File: config.mk
export PLATFORM = asap7
export DESIGN_NAME = pcg16_step
export DESIGN_NICKNAME = d
export VERILOG_FILES = /design/src/rtl/pcg16_pkg.sv /design/src/rtl/pcg16_step.sv
export SDC_FILE = /design/constraint.sdc
export NUM_CORES = 1
export LEC_CHECK = 0
export ABC_AREA = 1
export BUFFER_PORTS_ARGS = -buffer_cell BUFx2_ASAP7_75t_R
export CAP_MARGIN = 20
export CORE_MARGIN = 0.5
export CORE_UTILIZATION = 45
export CORNER = WC
export DETAILED_ROUTE_END_ITERATION = 16
export GPL_ROUTABILITY_DRIVEN = 0
export PLACE_DENSITY = 0.65
export SETUP_SLACK_MARGIN = 5.0
export SLEW_MARGIN = 5
export SYNTH_ARGS = -nofsm -noshare
export SYNTH_HDL_FRONTEND = slang
export SYNTH_SLANG_ARGS = --single-unit
export TNS_END_PERCENT = 50
File: constraint.sdc
# times in ps, capacitances in fF
create_clock -name vclk -period 1650
set_input_delay 247.5 -clock vclk [all_inputs]
set_output_delay 247.5 -clock vclk [all_outputs]
set_load 5 [all_outputs]
File: src/rtl/pcg16_pkg.sv
`default_nettype none
// ============================================================================
// Module : pcg16_pkg
// Brief  : Constants, FSM state type and output-shift helper for the PCG16 stream checker.
// Rev    : 1.0
// ============================================================================
package pcg16_pkg;

    localparam logic [15:0] PCG_MULT     = 16'd12829;
    localparam logic [15:0] PCG_INC      = 16'd47989;
    localparam logic [15:0] PCG_OUT_MULT = 16'd62169;
    localparam logic [15:0] PCG_SEED     = 16'd4356;

    typedef enum logic [1:0] {
        SEEK    = 2'd0,
        LOCKING = 2'd1,
        LOCKED  = 2'd2,
        LOST    = 2'd3
    } chk_state_e;

    // Output permutation shift: top three state bits select a shift of 3..10.
    function automatic logic [3:0] pcg_out_shift(input logic [15:0] s);
        return {1'b0, s[15:13]} + 4'd3;
    endfunction

endpackage
`default_nettype wire

File: src/rtl/pcg16_step.sv
`default_nettype none
// ============================================================================
// Module : pcg16_step
// Brief  : Combinational PCG16 step: next state and output byte for a state.
// Rev    : 1.0
// ============================================================================
module pcg16_step
    import pcg16_pkg::*;
(
    input  wire logic [15:0] s,
    output logic      [15:0] next_s,
    output logic      [7:0]  out_byte
);

    logic [15:0] w_x;
    logic [15:0] w_prod;

    always_comb begin
        w_x      = (s >> pcg_out_shift(s)) ^ s;
        w_prod   = w_x * PCG_OUT_MULT;
        out_byte = w_prod[15:8];
        next_s   = s * PCG_MULT + PCG_INC;
    end

endmodule
`default_nettype wire

File: asap7_excerpts/config.mk
# Some lines of asap7/config.mk
# The design's config.mk overrides what is set with ?=.
export DONT_USE_CELLS          = *x1p*_ASAP7* *xp*_ASAP7*
export DONT_USE_CELLS          += SDF* ICG*
export PLACE_DENSITY ?= 0.60
export MIN_ROUTING_LAYER       ?= M2
export MIN_CLK_ROUTING_LAYER   ?= M4
export MAX_ROUTING_LAYER       ?= M7
File: asap7_excerpts/tech.lef
# Some lines of asap7/lef/asap7_tech_1x_201209.lef
LAYER M1
  TYPE ROUTING ;
  DIRECTION VERTICAL ;
  PITCH 0.036 ;
  WIDTH 0.018 ;
END M1
LAYER M2
  TYPE ROUTING ;
  DIRECTION HORIZONTAL ;
  WIDTH 0.018 ;
  PITCH 0.045 0.036 ;
END M2
LAYER M3
  TYPE ROUTING ;
  DIRECTION VERTICAL ;
  PITCH 0.036 ;
  WIDTH 0.018 ;
END M3
LAYER M4
  TYPE ROUTING ;
  DIRECTION HORIZONTAL ;
  PITCH 0.048 ;
  WIDTH 0.024 ;
END M4
LAYER M5
  TYPE ROUTING ;
  DIRECTION VERTICAL ;
  PITCH 0.048 ;
  WIDTH 0.024 ;
END M5
LAYER M6
  TYPE ROUTING ;
  DIRECTION HORIZONTAL ;
  PITCH 0.064 ;
  WIDTH 0.032 ;
END M6
LAYER M7
  TYPE ROUTING ;
  DIRECTION VERTICAL ;
  PITCH 0.064 ;
  WIDTH 0.032 ;
  TYPE ROUTING ;
  DIRECTION VERTICAL ;
END M7
# Some lines of asap7/lef/asap7sc7p5t_28_R_1x_220121a.lef
SITE asap7sc7p5t
  CLASS CORE ;
  SIZE 0.054 BY 0.270 ;
END asap7sc7p5t
File: asap7_excerpts/setRC.tcl
# Some lines of asap7/setRC.tcl
# kohm/um and fF/um, for estimates until the routed wires are extracted.
set_layer_rc -layer M2 -resistance 4.62311E-02 -capacitance 1.84542E-01
set_layer_rc -layer M3 -resistance 3.63251E-02 -capacitance 1.53955E-01
set_layer_rc -layer M4 -resistance 2.03083E-02 -capacitance 1.89434E-01
set_layer_rc -layer M5 -resistance 1.93005E-02 -capacitance 1.71593E-01
set_layer_rc -layer M6 -resistance 1.18619E-02 -capacitance 1.76146E-01
set_layer_rc -layer M7 -resistance 1.25311E-02 -capacitance 1.47030E-01
set_wire_rc -signal -resistance 3.23151E-02 -capacitance 1.73323E-01
set_wire_rc -clock -resistance 5.13971E-02 -capacitance 1.44549E-01
File: asap7_excerpts/cells.lib
/* Parts of the Liberty data used for synthesis and timing (excerpt, values as in the source). It
   holds, for a selection of cell families, the type with the most total area after synthesis. Some
   cells of the worst setup path after layout are included. Some of that path's arcs have their
   delay table, with only the index points near the path's slews and loads. Of an arc's conditions,
   only those that set its delay on the path are kept. All files have the units and conditions of
   the first. Everything else is left out. */
/* asap7/lib/NLDM/asap7sc7p5t_INVBUF_RVT_SS_nldm_220122.lib.gz */
library (asap7sc7p5t_INVBUF_RVT_SS_nldm_211120) {
  delay_model : table_lookup;
  capacitive_load_unit (1,ff);
  leakage_power_unit : "1pW";
  time_unit : "1ps";
  voltage_unit : "1V";
  nom_temperature : 100;
  nom_voltage : 0.63;
  operating_conditions (PVT_0P63V_100C) {
    process : 1;
    temperature : 100;
    voltage : 0.63;
  }
  cell (INVx1_ASAP7_75t_R) {
    area : 0.04374;
    leakage_power () {
      value : 707.158;
    }
    pin (Y) {
      direction : output;
      function : "!A";
    }
    pin (A) {
      direction : input;
      capacitance : 0.578766;
    }
  }
}
/* asap7/lib/NLDM/asap7sc7p5t_SIMPLE_RVT_SS_nldm_211120.lib.gz */
library (asap7sc7p5t_SIMPLE_RVT_SS_nldm_211120) {
  lu_table_template (delay_template_7x7_x1) {
    variable_1 : input_net_transition;
    variable_2 : total_output_net_capacitance;
  }
  cell (FAx1_ASAP7_75t_R) {
    area : 0.20412;
    leakage_power () {
      value : 2874.07;
    }
    pin (CON) {
      direction : output;
      function : "(!A * !B) + (!A * !CI) + (!B * !CI)";
    }
    pin (SN) {
      direction : output;
      function : "(A * B * !CI) + (A * !B * CI) + (!A * B * CI) + (!A * !B * !CI)";
    }
    pin (A) {
      direction : input;
      capacitance : 1.68142;
    }
    pin (B) {
      direction : input;
      capacitance : 1.83977;
    }
    pin (CI) {
      direction : input;
      capacitance : 1.3961;
    }
  }
  cell (NAND2x1_ASAP7_75t_R) {
    area : 0.08748;
    pin (Y) {
      direction : output;
      function : "(!A) + (!B)";
      timing () {
        related_pin : "A";
        timing_sense : negative_unate;
        timing_type : combinational;
        cell_rise (delay_template_7x7_x1) {
          index_1 ("40, 80");
          index_2 ("0.72, 1.44");
          values ( \
            "27.0473, 32.5429", \
            "36.5192, 44.0199" \
          );
        }
      }
    }
    pin (A) {
      direction : input;
      capacitance : 0.924899;
    }
    pin (B) {
      direction : input;
      capacitance : 0.924444;
    }
  }
  cell (NOR2x1_ASAP7_75t_R) {
    area : 0.08748;
    leakage_power () {
      value : 1352.53;
    }
    pin (Y) {
      direction : output;
      function : "(!A * !B)";
    }
    pin (A) {
      direction : input;
      capacitance : 0.940205;
    }
    pin (B) {
      direction : input;
      capacitance : 0.955654;
    }
  }
  cell (NOR2x2_ASAP7_75t_R) {
    area : 0.1458;
    pin (Y) {
      direction : output;
      function : "(!A * !B)";
      timing () {
        related_pin : "B";
        timing_sense : negative_unate;
        timing_type : combinational;
        cell_fall (delay_template_7x7_x1) {
          index_1 ("10, 20");
          index_2 ("1.44, 2.88");
          values ( \
            "12.0117, 15.7406", \
            "15.6109, 19.4243" \
          );
        }
      }
    }
    pin (A) {
      direction : input;
      capacitance : 1.81013;
    }
    pin (B) {
      direction : input;
      capacitance : 1.92722;
    }
  }
  cell (OR3x1_ASAP7_75t_R) {
    area : 0.08748;
    pin (Y) {
      direction : output;
      function : "(A) + (B) + (C)";
      timing () {
        related_pin : "B";
        timing_sense : positive_unate;
        timing_type : combinational;
        cell_rise (delay_template_7x7_x1) {
          index_1 ("10, 20, 40");
          index_2 ("0.72, 1.44");
          values ( \
            "21.7211, 26.6396", \
            "25.2078, 30.1148", \
            "31.0905, 36.0823" \
          );
        }
      }
    }
    pin (A) {
      direction : input;
      capacitance : 0.549179;
    }
    pin (B) {
      direction : input;
      capacitance : 0.510903;
    }
    pin (C) {
      direction : input;
      capacitance : 0.511424;
    }
  }
  cell (XOR2x1_ASAP7_75t_R) {
    area : 0.17496;
    pin (Y) {
      direction : output;
      function : "(A * !B) + (!A * B)";
      timing () {
        related_pin : "B";
        timing_sense : positive_unate;
        timing_type : combinational;
        when : "!A";
        cell_fall (delay_template_7x7_x1) {
          index_1 ("5, 10, 20, 40, 80");
          index_2 ("0.72, 1.44, 2.88");
          values ( \
            "34.0332, 37.1332, 42.1206", \
            "35.2171, 38.2015, 43.2339", \
            "37.8011, 41.0106, 45.9376", \
            "44.1663, 47.1082, 52.0618", \
            "54.2152, 57.4548, 62.6351" \
          );
        }
      }
    }
    pin (A) {
      direction : input;
      capacitance : 1.40758;
    }
    pin (B) {
      direction : input;
      capacitance : 1.41527;
    }
  }
  cell (XOR2x2_ASAP7_75t_R) {
    area : 0.16038;
    leakage_power () {
      value : 3291.53;
    }
    pin (Y) {
      direction : output;
      function : "(A * !B) + (!A * B)";
    }
    pin (A) {
      direction : input;
      capacitance : 0.847255;
    }
    pin (B) {
      direction : input;
      capacitance : 0.901156;
    }
  }
}
## Yosys cells after proc, flatten, opt, wreduce, memory -nomap -nowiden

Cells that the tools add are included.

| word-level totals | value |
|---|---|
| bits in registers | 0 |

| operators by class | value |
|---|---|
| add/sub/neg operators | 2 |
| multiply operators | 2 |
| shifts and indexed selects | 1 |
| bitwise logic cells | 1 |

Operators by type and width:

| operator | count |
|---|---|
| $add 16x16->16 const B | 1 |
| $mul 16x13->16 const B | 1 |
| $mul 16x14->16 const B | 1 |
| $shr 16x4->16 | 1 |
| $xor 16x16->16 | 1 |
| $add 3x2->4 const B | 1 |

## Longest topological paths before layout

| depth | value |
|---|---|
| depth after elaboration | 4 |
| gate-level depth with buffers | 29 |
| gate-level depth less buffers | 27 |

## Worst setup path before layout

Ideal clock, no wire load.

| timing | value |
|---|---|
| kind | input to output |
| start | input s[14] |
| end | output out_byte[7] |
| arrival time | 1328.9 ps |
| data required time | 1402.5 ps |
| path slack | 73.6 ps |
| stages | 26 |
| path through | BUFx3 > INVx2 > BUFx3 > AO21x1 > NAND2x1 > NAND2x1 > XOR2x2 > XOR2x2 > AND2x2 > FAx1 > INVx1 > FAx1 > XOR2x2 > XOR2x2 > AND2x2 > FAx1 > INVx1 > FAx1 > INVx1 > MAJx2 > AOI21x1 > NOR2x1 > OA22x2 > XOR2x1 > XOR2x1 > XOR2x1 |

| between the ends | value |
|---|---|
| cells in the longest elaborated chain, start to end | 4 |

RTL lines:

| element | line | source |
|---|---|---|
| start: declaration | pcg16_step.sv:10 | `input wire logic [15:0] s,` |
| $add 3x2->4 | pcg16_pkg.sv:23 | `return {1'b0, s[15:13]} + 4'd3;` |
| $shr 16x4->16 | pcg16_step.sv:19 | `w_x = (s >> pcg_out_shift(s)) ^ s;` |
| $xor 16x16->16 * | pcg16_step.sv:19 |  |
| $mul 16x13->16 * | pcg16_step.sv:20 | `w_prod = w_x * PCG_OUT_MULT;` |
| end: declaration | pcg16_step.sv:12 | `output logic [7:0] out_byte` |

Every way passes the cells marked *; elsewhere a longest branch is shown, timed or not.

## Worst setup path after layout

| timing | value |
|---|---|
| start | input s[13] |
| end | output out_byte[7] |

The elaborated chain is that of the path after synthesis.

## Cells and area after synthesis, for the excerpt's cell types

Cells by type:

| cell type | count | area (um^2) |
|---|---|---|
| XOR2x2 | 103 | 16.519 |
| FAx1 | 57 | 11.635 |
| NOR2x1 | 61 | 5.336 |
| INVx1 | 108 | 4.724 |
| NAND2x1 | 39 | 3.412 |
| OR3x1 | 10 | 0.875 |
| XOR2x1 | 4 | 0.700 |
| NOR2x2 | 2 | 0.292 |
| types not in the excerpt (30) | 239 | 26.711 |
| all cells | 623 | 70.203 |

## Slew, load and delay along the final worst setup path

With extracted wires. A load is pins plus wire; the timer also models wire resistance, so a delay can differ from the table's value at that load.

| launch | value |
|---|---|
| kind | input to output |
| input arrival | 247.5 ps |

Arc by arc:

| cell type | arc | edge in and out | input wire delay (ps) | input transition (ps) | fanout | load capacitance (fF) | arc delay (ps) | output arrival (ps) |
|---|---|---|---|---|---|---|---|---|
| BUFx12f | A to Y | fall to fall | 0.2 | 0.7 | 3 | 5.77 | 22.0 | 269.7 |
| BUFx12f | A to Y | fall to fall | 0.4 | 12.9 | 7 | 8.90 | 27.9 | 298.1 |
| INVx8 | A to Y | fall to rise | 1.5 | 17.0 | 6 | 6.57 | 14.0 | 313.5 |
| NOR2x2 | B to Y | rise to fall | 1.1 | 17.7 | 2 | 1.56 | 15.1 | 329.7 |
| OR3x1 | C to Y | fall to fall | 0.0 | 25.3 | 3 | 2.81 | 61.2 | 390.9 |
| NAND2x1 | A to Y | fall to rise | 0.3 | 40.3 | 1 | 1.15 | 30.4 | 421.7 |
| AOI21x1 | A1 to Y | rise to fall | 0.1 | 32.2 | 2 | 1.58 | 23.6 | 445.4 |
| XOR2x2 | B to Y | fall to rise | 0.1 | 26.5 | 5 | 4.92 | 68.3 | 513.8 |
| XOR2x2 | A to Y | rise to fall | 1.0 | 45.2 | 1 | 1.73 | 50.7 | 565.5 |
| FAx1 | A to CON | fall to rise | 0.1 | 20.3 | 2 | 1.73 | 46.8 | 612.5 |
| FAx1 | CON to SN | rise to fall | 0.0 | 80.2 | 1 | 0.73 | 32.1 | 644.6 |
| BUFx3 | A to Y | fall to fall | 0.1 | 42.0 | 2 | 1.51 | 37.7 | 682.4 |
| (+4 left out) | - | - | - | - | - | - | - | - |
| FAx1 | A to CON | fall to rise | 0.1 | 86.8 | 2 | 1.53 | 60.5 | 982.4 |
| FAx1 | CON to SN | rise to fall | 0.0 | 83.1 | 1 | 0.66 | 31.8 | 1014.2 |
| INVx1 | A to Y | fall to rise | 0.1 | 49.2 | 2 | 1.80 | 31.6 | 1045.8 |
| OR3x1 | B to Y | rise to rise | 0.1 | 38.7 | 2 | 1.18 | 33.8 | 1079.8 |
| INVx1 | A to Y | rise to fall | 0.0 | 24.5 | 1 | 1.10 | 16.6 | 1096.5 |
| AOI21x1 | B to Y | fall to rise | 0.1 | 17.3 | 2 | 1.78 | 25.6 | 1122.1 |
| NOR2x1 | B to Y | rise to fall | 0.1 | 39.0 | 1 | 0.65 | 19.8 | 1142.1 |
| OA22x2 | A1 to Y | fall to fall | 0.1 | 19.0 | 1 | 1.47 | 41.3 | 1183.4 |
| XOR2x1 | B to Y | fall to fall | 0.1 | 19.2 | 1 | 1.78 | 41.9 | 1225.4 |
| XOR2x1 | B to Y | fall to fall | 0.3 | 28.6 | 1 | 1.47 | 43.7 | 1269.4 |
| XOR2x1 | A to Y | fall to fall | 0.1 | 27.4 | 1 | 0.66 | 39.9 | 1309.4 |
| BUFx3 | A to Y | fall to fall | 0.0 | 17.9 | 1 | 5.07 | 36.8 | 1346.3 |

| end of the path | value |
|---|---|
| arrival time | 1346.6 ps |
| data required time | 1402.5 ps |
| path slack | 55.9 ps |

==> run summary <==
Static timing analysis puts the maximum clock frequency at 627 MHz. Broken down by cell family, the worst path's largest delay share belongs to adder cells. Synthesis produced a netlist with a net count of 696.

Worst min-delay path startpoint: s[0]. Category of the most critical setup path: in -> out. The worst hold path stage count came out at 3.

The run gives 0 as the final routed DRC violation total. The net count of the finished layout is 787. For the area of all sequential standard cells, the log shows 0 sq um. The run finished with clean final reports. The standard cell area after detailed placement was 76.4 sq um; the clock period minus final worst setup slack was 1594 ps.

The via-per-instance ratio was 6.17. The sum of net half-perimeters after detailed placement was 1.15 mm; the overflow left after global routing was 0. The repair_antennas step left the layout with diodes totalling 0. The initialized floorplan defines 46 standard-cell rows. For the worst setup path, the data required time is 1403 ps. After detailed routing, the average wire length per cell comes to 1.62 um. In this run, distinct cell masters in the synthesized netlist total 38. Data arrives at the worst endpoint at 1347 ps.

In this run the count of I/O pins placed on the die edge is 40. For the pin with the worst max-slew slack, the measured transition is 263 ps. The run gives 4706 as the via count of the first global-routing pass.

Tracing the worst setup path back leads to its startpoint at s[13]. The share of the clock period used by the worst path came out at 0.966. The number of design-rule violations left by the first detailed-router iteration is 33, and the largest driver fanout on the critical path is 7. The area growth from synthesis to layout was 14.0%. The placeable core region is 154 sq um, and the critical path depth in cells is 26. From bottom edge to top edge, the die measures 13.5 um. The tightest min-delay check is of the in -> out type.

Among all stages on the critical path, the largest delay is contributed by FAx1. Sequential cells placed in the final layout were counted as 0. Mean post-synth cell area: 0.113 sq um.

The proportion of layout cells with a drive suffix above 1 works out to 0.462. The count of pins over their slew limit was 0. The worst max-slew margin expressed relative to the limit was 0.177; the total number of vias was 4962. Synthesis handed over a netlist of 623 instances.

On the worst path, the slowest cell contributes a delay of 97 ps. Once detail routing completed, the nets flagged for antenna violations numbered 0. The run gives 0.0893 as the global router's overall resource usage.

Among the stages of the critical path, the cell type that occurs most often is FAx1. The final-layout clock buffer total came out at 0. The number of port buffers is 40. Setup violations remaining at the end of the flow were counted as 0. The tools report the first-pass GRT wire length as 2.16 mm. Leaving out fill and tap cells, the most frequent cell in the layout is INVx1. The die is 13.5 um wide. The library cells used most frequently in the layout, excluding fill and tap cells, are INVx1 (106), XOR2x2 (103), BUFx2 (99), NOR2x1 (60), FAx1 (57). After routing the design area is 80.0 sq um. The logs give 0 for the hold violation total from the final report and 0 for the number of maximum-capacitance constraint violations.

The number of hold buffers added after CTS was 0. STA classifies the critical path startpoint as an input port. The logs give 70.2 sq um for the total standard cell area after synthesis and 4 for the first-pass iteration count of the detailed router.

Wires add up to 1.30 mm. The floorplan step defined a die boundary enclosing 182 sq um. The run gives 0 as the share of synthesized area occupied by flip-flops and latches.

Maximum number of pins on one net before global-route repair: 16. The tools report the number of warnings reported in the yosys synthesis log as 1. The number of buffers and inverters on the critical path is 8. The initial core utilization came out at 0.455. The endpoint type of the worst setup path was an output port.
layer usage:
metal	routed length, um	track usage	vias up	share of wire
M7	0	0	-	0
M6	0	0	0	0
M5	12	0.00369	0	0.0092
M4	70	0.00243	17	0.054
M3	706	0.201	180	0.54
M2	510	0.218	2823	0.39
M1	-	-	1942	-
synthesized netlist by cell type (all sizes together):
master  instances  area, sq um
INV           119         5.45
AO31            1        0.233
XNOR2          22         3.53
OR3            10        0.875
OAI21          36         4.20
MAJ             4        0.525
BUF            23         2.19
AO21           18         1.57
AOI21          29         3.38
OAI22           2        0.292
NAND2          48         4.72
NOR2           63         5.63
AOI211          1        0.175
FA             57         11.6
XOR2          107         17.2
NOR3            3        0.481
AND4            1        0.102
AND3           10        0.889
AOI22           2        0.292
OR4             1        0.102
AO22            1        0.131
NAND3           6         1.09
OA22            1        0.146
AND2           42         3.67
OR2             2        0.175
AO32            3        0.350
OA21           10         1.02
OA211           1        0.117
final timing paths:
kind                       to
setup / recovery  out_byte[7]
hold / removal      next_s[0]
cell type report:
class / instances / area (sq um)
Timing Repair Buffer: 112 / 8.97
Tap cell: 92 / 2.68
Inverter: 119 / 5.57
Multi-Input combinational cell: 481 / 62.8
Fill cell: 841 / 74.3
metrics by stage:
step                      setup TNS (ps)  cells  worst slack [ps]  utilization  hold slack [ps]
after detailed placement           -7.83    768             -7.83        0.495              640
after global routing               -2.63    804             -2.63        0.519              645
final                                  0    804              55.9        0.519              637
after global placement             -5.80    768             -5.80        0.495              640
after floorplan                        0    623              73.6            -              573
after CTS                              0    772              5.81        0.498              640
worst min-delay path, stage by stage:
cell,delay [ps]
BUFx2,48
INVx2,40
BUFx2,53
logic make-up after synthesis:
kind of cell | Yosys count | share of synthesized area
simple gates | 186 | 0.253
fa+ha+maj | 61 | 0.173
buf+inv | 142 | 0.109
compound gates | 105 | 0.170
xor+xnor | 129 | 0.296
timing repair:
| action | 4_1_cts | 5_1_grt |
|---|---|---|
| setup buffers | 4 | 31 |
| pin swaps | 8 | 36 |
| gates resized for setup | 3 | 24 |
| gates cloned | 0 | 1 |
| endpoints found under the setup margin | 1 | 1 |
Power is left out: the tool's default activity adds up to more than one toggle a clock period on the data nets, which glitch-free logic cannot reach.
